===== src/rtl/mulf_seq.sv =====
// Sequential IEEE-style floating-point multiplier: one multiplier bit per cycle,
// round-to-nearest-even, flush-to-zero inputs and outputs, ready/valid handshakes.
module mulf_seq #(
  parameter int EXP_W = 8,
  parameter int MAN_W = 23,
  localparam int W = 1 + EXP_W + MAN_W
) (
  input  logic         clk,
  input  logic         rst,
  input  logic         in_valid,
  output logic         in_ready,
  input  logic [W-1:0] a,
  input  logic [W-1:0] b,
  output logic         out_valid,
  input  logic         out_ready,
  output logic [W-1:0] s
);

  localparam int SM    = MAN_W + 1;
  localparam int EW2   = EXP_W + 2;
  localparam int CNT_W = $clog2(SM + 1);
  localparam logic signed [EW2-1:0] BIAS = EW2'((1 << (EXP_W - 1)) - 1);
  localparam logic signed [EW2-1:0] EMAX = EW2'((1 << EXP_W) - 1);

  typedef enum logic [1:0] {IDLE, MUL, RND, DONE} state_t;

  state_t                  state_q, state_d;
  logic [CNT_W-1:0]        cnt_q, cnt_d;
  logic [SM-1:0]           ma_q, ma_d;
  logic [SM-1:0]           hi_q, hi_d;
  logic [SM-1:0]           lo_q, lo_d;
  logic signed [EW2-1:0]   exp_q, exp_d;
  logic                    sign_q, sign_d;
  logic [W-1:0]            s_q, s_d;
  logic                    out_valid_q, out_valid_d;
  logic                    in_ready_q, in_ready_d;

  logic [SM:0]             sum;
  logic signed [EW2-1:0]   ea_s, eb_s;
  logic                    a_ones, b_ones, a_zero, b_zero, a_nan, b_nan, a_inf, b_inf;
  logic                    sgn_in;

  // Normalise the 2*SM-bit significand product, round to nearest even, then
  // saturate to infinity or flush to zero based on the final exponent.
  function automatic logic [W-1:0] round_pack(input logic [2*SM-1:0]     prod,
                                              input logic signed [EW2-1:0] e_in,
                                              input logic                  sgn);
    logic [SM-1:0]         m;
    logic [SM:0]           mr;
    logic                  g, st, rup;
    logic signed [EW2-1:0] ef;
    if (prod[2*SM-1]) begin
      m  = prod[2*SM-1:SM];
      g  = prod[SM-1];
      st = |prod[SM-2:0];
      ef = e_in + EW2'(1);
    end else begin
      m  = prod[2*SM-2:SM-1];
      g  = prod[SM-2];
      st = |prod[SM-3:0];
      ef = e_in;
    end
    rup = g & (st | m[0]);
    mr  = {1'b0, m} + (SM+1)'(rup);
    if (mr[SM]) begin
      m  = mr[SM:1];
      ef = ef + EW2'(1);
    end else begin
      m  = mr[SM-1:0];
    end
    if (ef >= EMAX)
      round_pack = {sgn, {EXP_W{1'b1}}, {MAN_W{1'b0}}};
    else if (ef[EW2-1] || (ef == '0))
      round_pack = {sgn, {(W-1){1'b0}}};
    else
      round_pack = {sgn, ef[EXP_W-1:0], m[MAN_W-1:0]};
  endfunction

  assign a_ones = &a[W-2:MAN_W];
  assign b_ones = &b[W-2:MAN_W];
  assign a_zero = ~|a[W-2:MAN_W];
  assign b_zero = ~|b[W-2:MAN_W];
  assign a_nan  = a_ones & (|a[MAN_W-1:0]);
  assign b_nan  = b_ones & (|b[MAN_W-1:0]);
  assign a_inf  = a_ones & ~(|a[MAN_W-1:0]);
  assign b_inf  = b_ones & ~(|b[MAN_W-1:0]);
  assign sgn_in = a[W-1] ^ b[W-1];
  assign ea_s   = {2'b00, a[W-2:MAN_W]};
  assign eb_s   = {2'b00, b[W-2:MAN_W]};

  // Shift-add step: the low half holds the unconsumed multiplier bits and
  // collects product bits as the partial sum shifts right.
  assign sum = {1'b0, hi_q} + (lo_q[0] ? {1'b0, ma_q} : {(SM+1){1'b0}});

  always_comb begin
    state_d     = state_q;
    cnt_d       = cnt_q;
    ma_d        = ma_q;
    hi_d        = hi_q;
    lo_d        = lo_q;
    exp_d       = exp_q;
    sign_d      = sign_q;
    s_d         = s_q;
    out_valid_d = out_valid_q;
    in_ready_d  = in_ready_q;
    case (state_q)
      IDLE: begin
        if (in_valid) begin
          sign_d     = sgn_in;
          in_ready_d = 1'b0;
          if (a_nan || b_nan || (a_inf && b_zero) || (b_inf && a_zero)) begin
            s_d         = {1'b0, {EXP_W{1'b1}}, 1'b1, {(MAN_W-1){1'b0}}};
            out_valid_d = 1'b1;
            state_d     = DONE;
          end else if (a_inf || b_inf) begin
            s_d         = {sgn_in, {EXP_W{1'b1}}, {MAN_W{1'b0}}};
            out_valid_d = 1'b1;
            state_d     = DONE;
          end else if (a_zero || b_zero) begin
            s_d         = {sgn_in, {(W-1){1'b0}}};
            out_valid_d = 1'b1;
            state_d     = DONE;
          end else begin
            ma_d    = {1'b1, a[MAN_W-1:0]};
            lo_d    = {1'b1, b[MAN_W-1:0]};
            hi_d    = '0;
            cnt_d   = '0;
            exp_d   = ea_s + eb_s - BIAS;
            state_d = MUL;
          end
        end
      end
      MUL: begin
        hi_d  = sum[SM:1];
        lo_d  = {sum[0], lo_q[SM-1:1]};
        cnt_d = cnt_q + CNT_W'(1);
        if (cnt_q == CNT_W'(SM - 1))
          state_d = RND;
      end
      RND: begin
        s_d         = round_pack({hi_q, lo_q}, exp_q, sign_q);
        out_valid_d = 1'b1;
        state_d     = DONE;
      end
      DONE: begin
        if (out_ready) begin
          out_valid_d = 1'b0;
          in_ready_d  = 1'b1;
          state_d     = IDLE;
        end
      end
      default: state_d = IDLE;
    endcase
  end

  always_ff @(posedge clk) begin
    if (rst) begin
      state_q     <= IDLE;
      cnt_q       <= '0;
      ma_q        <= '0;
      hi_q        <= '0;
      lo_q        <= '0;
      exp_q       <= '0;
      sign_q      <= 1'b0;
      s_q         <= '0;
      out_valid_q <= 1'b0;
      in_ready_q  <= 1'b1;
    end else begin
      state_q     <= state_d;
      cnt_q       <= cnt_d;
      ma_q        <= ma_d;
      hi_q        <= hi_d;
      lo_q        <= lo_d;
      exp_q       <= exp_d;
      sign_q      <= sign_d;
      s_q         <= s_d;
      out_valid_q <= out_valid_d;
      in_ready_q  <= in_ready_d;
    end
  end

  assign in_ready  = in_ready_q;
  assign out_valid = out_valid_q;
  assign s         = s_q;

endmodule


===== config.mk =====
export PLATFORM = ihp-sg13g2
export DESIGN_NAME = mulf_seq
export DESIGN_NICKNAME = d
export VERILOG_FILES = /design/src/rtl/mulf_seq.sv
export SDC_FILE = /design/constraint.sdc
export NUM_CORES = 1
export LEC_CHECK = 0
export BUFFER_PORTS_ARGS = -buffer_cell sg13g2_buf_2
export CAP_MARGIN = 20
export CORE_MARGIN = 30
export CORE_UTILIZATION = 44
export CTS_BUF_LIST = sg13g2_buf_4 sg13g2_buf_8
export CTS_CLUSTER_SIZE = 7
export DETAILED_ROUTE_END_ITERATION = 8
export GPL_TIMING_DRIVEN = 0
export PLACE_DENSITY_LB_ADDON = 0.12
export SKIP_LAST_GASP = 1
export SYNTH_ARGS = -nofsm -noshare
export SYNTH_HDL_FRONTEND = slang
export SYNTH_SLANG_ARGS = --single-unit

===== constraint.sdc =====
create_clock -name clk -period 2.7 [get_ports clk]
set_input_delay 0.54 -clock clk [delete_from_list [all_inputs] [get_ports clk]]
set_output_delay 0.54 -clock clk [all_outputs]
set_load 0.1 [all_outputs]

==> results of run 1 <==
power by group through the flow:
stage / clock, W / sequential (W) / combinational [W]
global placement: 0 / 0.00262 / 0.000400
finish: 0.00200 / 0.00260 / 0.000447
CTS: 0.00201 / 0.00260 / 0.000436
floorplan: 0 / 0.00262 / 0.000259
global route: 0.00211 / 0.00260 / 0.000496
detailed placement: 0 / 0.00262 / 0.000428
state kept, by name, summed over array words and instances (netlist names):
name,cells
ma_q,24
out_valid,1
exp_q,10
s,32
hi_q,24
cnt_q,5
sign_q,1
state_q,2
in_ready,1
lo_q,24
final timing paths:
kind,to,slack [ns],startpoint
max reg2reg,s[28],-0.17,hi_q[23]
min,s[16],0.30,s[16]
min reg2reg,s[16],0.30,s[16]
max,s[28],-0.17,hi_q[23]
cells in the mapped netlist (all sizes together):
library cell / n / share of area (%)
a21o: 17 / 1.3
buf: 113 / 6.7
nor3: 27 / 1.6
mux2: 16 / 1.8
o21ai: 53 / 3.0
or4: 3 / 0.27
nand2b: 14 / 0.82
and2: 19 / 1.1
or2: 13 / 0.73
and3: 7 / 0.55
a221oi: 23 / 2.1
tiehi: 1 / 0.045
or3: 3 / 0.24
nor2: 132 / 6.0
and4: 10 / 0.90
nand4: 23 / 1.6
xor2: 23 / 2.1
dfrbpq: 124 / 38
inv: 43 / 1.5
nor2b: 12 / 0.68
a21oi: 147 / 8.3
nor4: 21 / 1.5
xnor2: 58 / 5.2
nand2: 182 / 8.2
nand3b: 3 / 0.24
a22oi: 53 / 3.6
nand3: 41 / 2.3
tightest hold or removal path: stages, from the launching register on:
cell	delay (ns)
dfrbpq_1	0.17
nand2_1	0.04
a21oi_1	0.05
metrics by stage:
stage | total power, W | setup slack (ns) | hold slack (ns)
6_report | 0.00504 | -0.174 | 0.298
5_1_grt | 0.00521 | -0.398 | 0.321
4_1_cts | 0.00505 | -0.118 | 0.305
3_5_place_dp | 0.00304 | -1.10 | 0.298
3_3_place_gp | 0.00302 | -0.582 | 0.290
2_1_floorplan | 0.00288 | 0.00142 | 0.286
final cells by class:
class / count / area, um^2
fill: 2115 / 15600
clock inverter: 5 / 27.2
buffer: 110 / 1070
multi-input combinational: 900 / 8800
inverter: 43 / 234
timing repair buffer: 256 / 2290
tie: 124 / 900
clock buffer: 49 / 1160
sequential: 124 / 6080
timing repair:
item / in CTS / in global routing
setup buffers: 69 / 23
pin swaps: 52 / 54
endpoints found under the setup margin: 42 / 49
gates resized for setup: 35 / 24
per-layer routing:
layer | GRT usage [%] | vias up | routed length [um]
Metal5 | 0 | - | 160
Metal2 | 22.7 | 4328 | 22400
Metal1 | - | 4887 | -
Metal3 | 14.1 | 332 | 18700
Metal4 | 0.458 | 14 | 2310
cell families after synthesis:
| group | Yosys count |
|---|---|
| compound gates | 293 |
| xor+xnor | 81 |
| buf+inv | 156 |
| flops | 124 |
| mux | 16 |
| other cells | 1 |
| simple gates | 510 |
placed cells by master, fill, tap and decap left out, drive strengths merged, types with 7 or more instances in the layout:
master	synthesis	final
a21oi	147	147
o21ai	53	53
nand2b	14	14
and2	19	19
nand3	41	41
nor2	132	132
nand2	182	182
inv	43	48
or2	13	13
a21o	17	17
mux2	16	16
xnor2	58	58
and3	7	7
nor4	21	21
nor3	27	27
and4	10	10
buf	113	415
a221oi	23	23
tiehi	1	124
xor2	23	23
a22oi	53	53
dfrbpq	124	124
nand4	23	23
nor2b	12	12
==> impl_metrics.yaml, run 1 <==
synth:
  ys_types: 38
  synthesis.area_um2: 16100
  ys_seq_area_share_pct: 37.7
  synth-seq-cells: 124
  syn_area_per_cell_um2: 13.6
  synth_simple_gate_area_share_pct: 26.6
  syn_inst: 1181
  muxShareOfSynthArea_pct: 1.82
  synth-compound-area-share_pct: 18.3
  yosysWarningCount: 1
  synth_comb_area_leader: "simple AND/OR/NAND/NOR gates"
  synth_xor_area_share_pct: 7.30
global_routing:
  antenna_found_initial: 0
  grt_pass1_wl_um: 65100
  grt_overflow: 0
  grt_pass1_vias: 9326
  grt_max_degree: 17
  grt_usage_pct: 9.08
clock_tree:
  hold_buffers: 0
  cts_buffer_depth: 3
  htree_levels: 5
  tritoncts: "done"
  clk_pin_slew_worst_paths_ns: 0.03
  clock_latency_ns: 0.31
  numClockSinks: 124
  cts_root_buf: "buf_8"
  cts_buffers: 49
power:
  power.share.clock_pct: 39.6
  pwr-share-comb_pct: 8.9
  p_int_w: 0.00406
  p_leak_nw: 1070
  power.share.sequential_pct: 51.5
  powerDensity_nw_per_um2: 245
  switching_share_pct: 19.5
  irDropWorstVdd_mv: 6.18
  p_switching_w: 0.000981
placement:
  dp_hpwl_um: 33200
  port-buffer-count: 100
  place_congestion: 0.520
  dp_cells: 1479
  placed_cell_area_um2: 18500
floorplanning:
  die_h_um: 251
  die_w_um: 251
  rows: 50
  nWellTaps: 0
  io_pins: 102
  core_um2: 36100
  start_util_pct: 44.6
  die_area_um2: 63200
setup_path:
  cp_cell_sequence: "buf_16 -> buf_16 -> mux2_2 -> nand4_1 -> buf_4 -> nor4_2 -> and4_1 -> buf_8 -> and4_1 -> buf_1 -> mux2_1 -> xnor2_1 -> nand3_1 -> o21ai_1 -> a21oi_1 -> a21oi_2 -> a221oi_1 -> buf_2 -> a221oi_1"
  critPathRequiredTime_ns: 2.86
  worstSetupEndpointType: "flop"
  crit_family: "simple AND/OR/NAND/NOR gates"
  reg2reg_depth: 19
  cp_num_cells: 19
  critical_path_buf_inv_count: 6
  cpMaxStageDelayCell: "dfrbpq_2"
  crit_type: "flop to flop"
  critPathLaunchType: "flop"
  max_stage_delay_ns: 0.20
  arrival_ns: 3.03
  path_max_fanout: 7
sta:
  hold_viol: 0
  slew_headroom_pct: 78.8
  tns_ns: -5.25
  skew_ns: 0.00946
  period_needed_ns: 2.87
  setup_violations: 37
  worst_slew_pin_slew_ns: 0.532
  drv_fanout: 1
  period_share_pct: 106
  rsz0062_at_grt: "true"
  fmax_ghz: 0.348
  setup_slack_ns: -0.174
  drv_slew: 0
cells_and_area:
  drive_gt1_share_pct: 14.8
  fin_cells: 1611
  diodes: 0
  fin_nets: 1676
  fin_area_um2: 20600
  syn_to_final_growth_pct: 27.6
  post-route-util_pct: 56.9
detailed_routing:
  drc_errors: 0
  via_per_inst: 5.93
  drtIter0Drc: 519
  firstDrtPassIters: 8
  vias: 9561
  wl_per_cell_um: 27.0
  drtAntennaViolNets: 0
  routed_wl_um: 43600
flow_run:
  maxCapViolCount: 0
hold_path:
  hold_depth: 2
  min-delay-path-class: "flop to flop"
run_status:
  outcome: "finished, violations left"
  violations: "max-fanout violations, negative setup slack"
No activity file was read; power rests on OpenSTA's default activity.
==> run 2, diff against run 1 <==
--- a/config.mk
+++ b/config.mk
@@ -9,11 +9,12 @@
 export CAP_MARGIN = 20
 export CORE_MARGIN = 30
 export CORE_UTILIZATION = 44
-export CTS_BUF_LIST = sg13g2_buf_4 sg13g2_buf_8
+export CTS_BUF_LIST = sg13g2_buf_4 sg13g2_buf_8 sg13g2_buf_16
 export CTS_CLUSTER_SIZE = 7
 export DETAILED_ROUTE_END_ITERATION = 8
 export GPL_TIMING_DRIVEN = 0
 export PLACE_DENSITY_LB_ADDON = 0.12
+export SETUP_SLACK_MARGIN = 0.05
 export SKIP_LAST_GASP = 1
 export SYNTH_ARGS = -nofsm -noshare
 export SYNTH_HDL_FRONTEND = slang
==> impl_metrics.yaml, run 2 (synthesis results as in run 1) <==
floorplanning:
  die_area_um2: 63200
  die_h_um: 251
  start_util_pct: 44.6
  core_um2: 36100
  die_w_um: 251
  nWellTaps: 0
  io_pins: 102
  rows: 50
sta:
  period_needed_ns: 2.79
  fmax_ghz: 0.358
  drv_slew: 0
  period_share_pct: 103
  tns_ns: -2.15
  skew_ns: 0.00678
  slew_headroom_pct: 76.8
  drv_fanout: 1
  hold_viol: 0
  setup_violations: 34
  worst_slew_pin_slew_ns: 0.581
  rsz0062_at_grt: "true"
  setup_slack_ns: -0.0912
hold_path:
  hold_depth: 2
  hp-start: "s[12]"
  holdPathEnd: "s[12]"
  min-delay-path-class: "flop to flop"
detailed_routing:
  via_per_inst: 5.98
  vias: 9549
  drc_errors: 0
  drtIter0Drc: 632
  drtAntennaViolNets: 0
  firstDrtPassIters: 5
  routed_wl_um: 43000
  wl_per_cell_um: 26.9
clock_tree:
  htree_levels: 5
  cts_buffers: 49
  hold_buffers: 0
  cts_buffer_depth: 3
  numClockSinks: 124
  clk_pin_slew_worst_paths_ns: 0.02
  cts_root_buf: "buf_8"
  tritoncts: "done"
  clock_latency_ns: 0.37
cells_and_area:
  post-route-util_pct: 57.7
  largest_reg_flops: 32
  fin_area_um2: 20800
  final_common_cell: "buf_1"
  layout_common_cells: "197 x buf_1, 181 x nand2_1, 139 x a21oi_1"
  fin_nets: 1663
  syn_to_final_growth_pct: 29.4
  diodes: 0
  drive_gt1_share_pct: 14.8
setup_path:
  path_max_fanout: 7
  critPathLaunchType: "flop"
  max_stage_delay_ns: 0.20
  critical_path_buf_inv_count: 6
  cpMaxStageDelayCell: "dfrbpq_2"
  r2r-end: "s[28]"
  crit_family: "simple AND/OR/NAND/NOR gates"
  arrival_ns: 3.02
  cpMostUsedCell: "nor2_2"
  worstSetupEndpointType: "flop"
  r2r_setup_slack_ns: -0.09
  reg2reg_depth: 20
  reg2reg_from: "hi_q[23]"
  cp_cell_sequence: "buf_16 -> buf_16 -> mux2_1 -> nand4_1 -> buf_4 -> nor4_2 -> and4_1 -> buf_8 -> and4_1 -> a22oi_1 -> nand3b_1 -> nor2_2 -> nand3_1 -> nor2_2 -> xor2_1 -> nor2_2 -> buf_8 -> a221oi_1 -> buf_2 -> a221oi_1"
  crit_type: "flop to flop"
  critPathRequiredTime_ns: 2.93
placement:
  place_congestion: 0.515
  port-buffer-count: 100
  dp_slack_ns: -1.04
  dp_hpwl_um: 33000
  placed_cell_area_um2: 18500
power:
  fin_total_pwr_w: 0.00554
  powerDensity_nw_per_um2: 266
  irDropWorstVdd_mv: 4.69
  p_leak_nw: 1060
run_status:
  violations: "max-fanout violations, negative setup slack"
  outcome: "finished, violations left"
global_routing:
  grt_usage_pct: 9.00
  grt_pass1_vias: 9211
  antenna_found_initial: 0
  grt_max_degree: 17
  grt_pass1_wl_um: 64600
  grt_overflow: 0
flow_run:
  maxCapViolCount: 0
-- run 2: cell types whose count changed in the layout (fill, tap and decap cells not counted), moves of 2 or more --
cell,previous run,this run
a21oi_1,136,139
buf_2,132,128
dfrbpq_2,3,5
a21oi_2,11,8
buf_16,6,22
dfrbpq_1,121,119
buf_8,60,47
buf_1,210,197
-- run 2: worst min-delay path, cell delays in order, from the launching register on --
cell,delay [ns]
dfrbpq_1,0.17
nand2_1,0.03
a21oi_1,0.05
-- run 2: cell type report --
type                    count  area, um^2
multi-input cells         900        8790
fillers                  2101       15300
tie cells                 124         900
repair buffers            243        2220
clock buffers              49        1500
inverters                  43         234
flip-flops and latches    124        6080
clock inverters             5        27.2
plain buffers             110        1090
-- run 2: worst max path at each step --
stage / depth (start not counted) / slack, ns / end / startpoint
2_1_floorplan: 20 / 0.04 / s[0] / hi_q[23]
3_3_place_gp: 20 / -0.54 / s[1] / hi_q[23]
3_5_place_dp: 22 / -1.04 / s[15] / hi_q[23]
4_1_cts: 20 / -0.14 / s[28] / hi_q[23]
5_1_grt: 20 / -0.27 / s[26] / hi_q[23]
6_report: 20 / -0.09 / s[28] / hi_q[23]
-- run 2: what timing repair did --
item,CTS,global route
pin swaps,51,57
resized for setup,33,27
setup buffers,50,30
gates cloned,0,0
hold endpoints to repair,0,0
endpoints found under the setup margin,44,48
-- run 2: where the power goes --
group | internal (W) | switching, W | total, W
combinational | 0.000158 | 0.000289 | 0.000447
sequential | 0.00257 | 0.0000276 | 0.00260
clock | 0.00176 | 0.000733 | 0.00249
total | 0.00449 | 0.00105 | 0.00554
-- run 2: metrics by stage --
stage	std cells	hold slack (ns)
global route	1598	0.315
global placement	1404	0.291
detailed placement	1479	0.291
CTS	1574	0.300
finish	1598	0.296
floorplan	1304	0.286
-- run 2: routing by layer --
metal   GRT usage (%)  wire length (um)  vias to the layer above
Metal1              -                 -                     4870
Metal2           22.4             21800                     4324
Metal3           14.3             18900                      347
Metal4          0.243              2340                        8
Metal5              0                24                        -
==> run 3, diff against run 2 <==
--- a/config.mk
+++ b/config.mk
@@ -12,7 +12,7 @@
 export CTS_BUF_LIST = sg13g2_buf_4 sg13g2_buf_8 sg13g2_buf_16
 export CTS_CLUSTER_SIZE = 7
 export DETAILED_ROUTE_END_ITERATION = 8
-export GPL_TIMING_DRIVEN = 0
+export GPL_TIMING_DRIVEN = 1
 export PLACE_DENSITY_LB_ADDON = 0.12
 export SETUP_SLACK_MARGIN = 0.05
 export SKIP_LAST_GASP = 1
==> impl_metrics.yaml, run 3 (synthesis results as in run 1) <==
sta:
  hold_viol: 0
  skew_ns: 0.0123
  worst_slew_pin_slew_ns: 0.442
  setup_violations: 0
  setup_slack_ns: 0.0406
  period_needed_ns: 2.66
  drv_slew: 0
  slew_headroom_pct: 82.4
  fmax_ghz: 0.376
  rsz0062_at_grt: "true"
  period_share_pct: 98.5
  drv_fanout: 1
global_routing:
  antenna_found_initial: 0
  grt_usage_pct: 7.85
  grt_overflow: 0
  grt_pass1_wl_um: 57800
  grt_pass1_vias: 8912
  grt_max_degree: 17
detailed_routing:
  routed_wl_um: 37000
  drtIter0Drc: 427
  drtAntennaViolNets: 0
  firstDrtPassIters: 4
  via_per_inst: 5.75
  vias: 8747
  wl_per_cell_um: 24.3
  drc_errors: 0
hold_path:
  min-delay-path-class: "flop to flop"
  holdPathEnd: "s[16]"
  hold_depth: 2
  hp-start: "s[16]"
run_status:
  outcome: "finished, violations left"
  violations: "max-fanout violations"
floorplanning:
  core_um2: 36100
  die_area_um2: 63200
  nWellTaps: 0
  io_pins: 102
  die_w_um: 251
  start_util_pct: 44.6
  rows: 50
  die_h_um: 251
setup_path:
  reg2reg_from: "hi_q[1]"
  reg2reg_depth: 18
  critPathRequiredTime_ns: 2.94
  r2r_setup_slack_ns: 0.04
  path_max_fanout: 5
  arrival_ns: 2.90
  r2r-end: "hi_q[22]"
  critPathLaunchType: "flop"
  worstSetupEndpointType: "flop"
  crit_type: "flop to flop"
placement:
  place_congestion: 0.518
  port-buffer-count: 101
  dp_slack_ns: 0.00529
  dp_hpwl_um: 29000
clock_tree:
  cts_buffer_depth: 3
  clock_latency_ns: 0.37
  cts_buffers: 49
  cts_root_buf: "buf_8"
  tritoncts: "done"
  htree_levels: 5
  hold_buffers: 0
  clk_pin_slew_worst_paths_ns: 0.02
  numClockSinks: 124
power:
  p_leak_nw: 1100
  power.share.clock_pct: 45.4
  powerDensity_nw_per_um2: 277
  pwr-share-comb_pct: 6.9
  irDropWorstVdd_mv: 9.94
  fin_total_pwr_w: 0.00549
  switching_share_pct: 18.6
  power.share.sequential_pct: 47.7
  p_switching_w: 0.00102
  p_int_w: 0.00447
cells_and_area:
  largest_reg_flops: 32
  seqCellArea_um2: 6090
  final_common_cell: "nand2_1"
  syn_to_final_growth_pct: 23.1
  multi_input_area_um2: 8740
  diodes: 0
  drive_gt1_share_pct: 12.8
  fillers: 2155
  fin_nets: 1587
  layout_common_cells: "182 x nand2_1, 158 x buf_1, 143 x a21oi_1"
flow_run:
  maxCapViolCount: 0
==> run 3: worst max path at each step <==
stage,from,endpoint,slack [ns],cells after the start
after floorplan,hi_q[23],s[0],0.04,20
after global placement,hi_q[4],hi_q[22],0.04,16
after detailed placement,ma_q[1],hi_q[21],0.005,17
after CTS,ma_q[0],hi_q[21],0.03,18
after global routing,ma_q[0],hi_q[23],-0.16,20
final,hi_q[1],hi_q[22],0.04,18
==> run 3: metal layers <==
layer   routed length [um]  vias to the layer above  GRT usage, %
Metal3               16300                      188          12.4
Metal5                   0                        -             0
Metal2               19400                     3858          19.7
Metal1                   -                     4701             -
Metal4                1250                        0        0.0694
==> run 3: through the flow <==
step	util, %	cell area (um^2)	TNS, ns	hold slack (ns)	instances
3_3_place_gp	49.4	17800	0	0.289	1427
2_1_floorplan	-	17000	0	0.286	1304
6_report	54.9	19800	0	0.302	1522
4_1_cts	53.9	19400	0	0.300	1489
5_1_grt	54.9	19800	-1.06	0.302	1522
3_5_place_dp	49.4	17800	0	0.297	1427
==> run 3: layout make-up <==
cell class              count  share of cell area [%]
multi-input cells         900                    44.1
flip-flops and latches    124                    30.7
repair buffers            277                    11.8
clock buffers              49                    7.58
tie cells                 124                    4.54
inverters                  43                    1.18
clock inverters             5                   0.137
==> run 3: power by group through the flow <==
| stage | registers (W) | logic [W] | clock network (W) |
|---|---|---|---|
| after floorplan | 0.00262 | 0.000259 | 0 |
| after global placement | 0.00264 | 0.000369 | 0 |
| after detailed placement | 0.00264 | 0.000369 | 0 |
| after CTS | 0.00262 | 0.000372 | 0.00252 |
| after global routing | 0.00263 | 0.000426 | 0.00261 |
| final | 0.00262 | 0.000377 | 0.00249 |
==> run 3: worst max-delay path: stages, from the launching register on <==
cell and delay [ns]:
dfrbpq_2 0.19, a22oi_1 0.11, or2_1 0.11, a221oi_1 0.09, or4_1 0.26, buf_2 0.11
a21oi_2 0.08, a221oi_1 0.07, a21oi_1 0.13, o21ai_1 0.09, buf_2 0.09, a221oi_1 0.19
nand2_1 0.12, a221oi_1 0.17, o21ai_1 0.15, a21oi_2 0.17, mux2_1 0.20, o21ai_1 0.10
nand3_1 0.09
==> run 3: what timing repair did <==
action | CTS | global route
gates cloned | 0 | 0
setup buffers | 8 | 35
gates resized for setup | 2 | 25
endpoints found under the setup margin | 10 | 39
pin swaps | 14 | 45
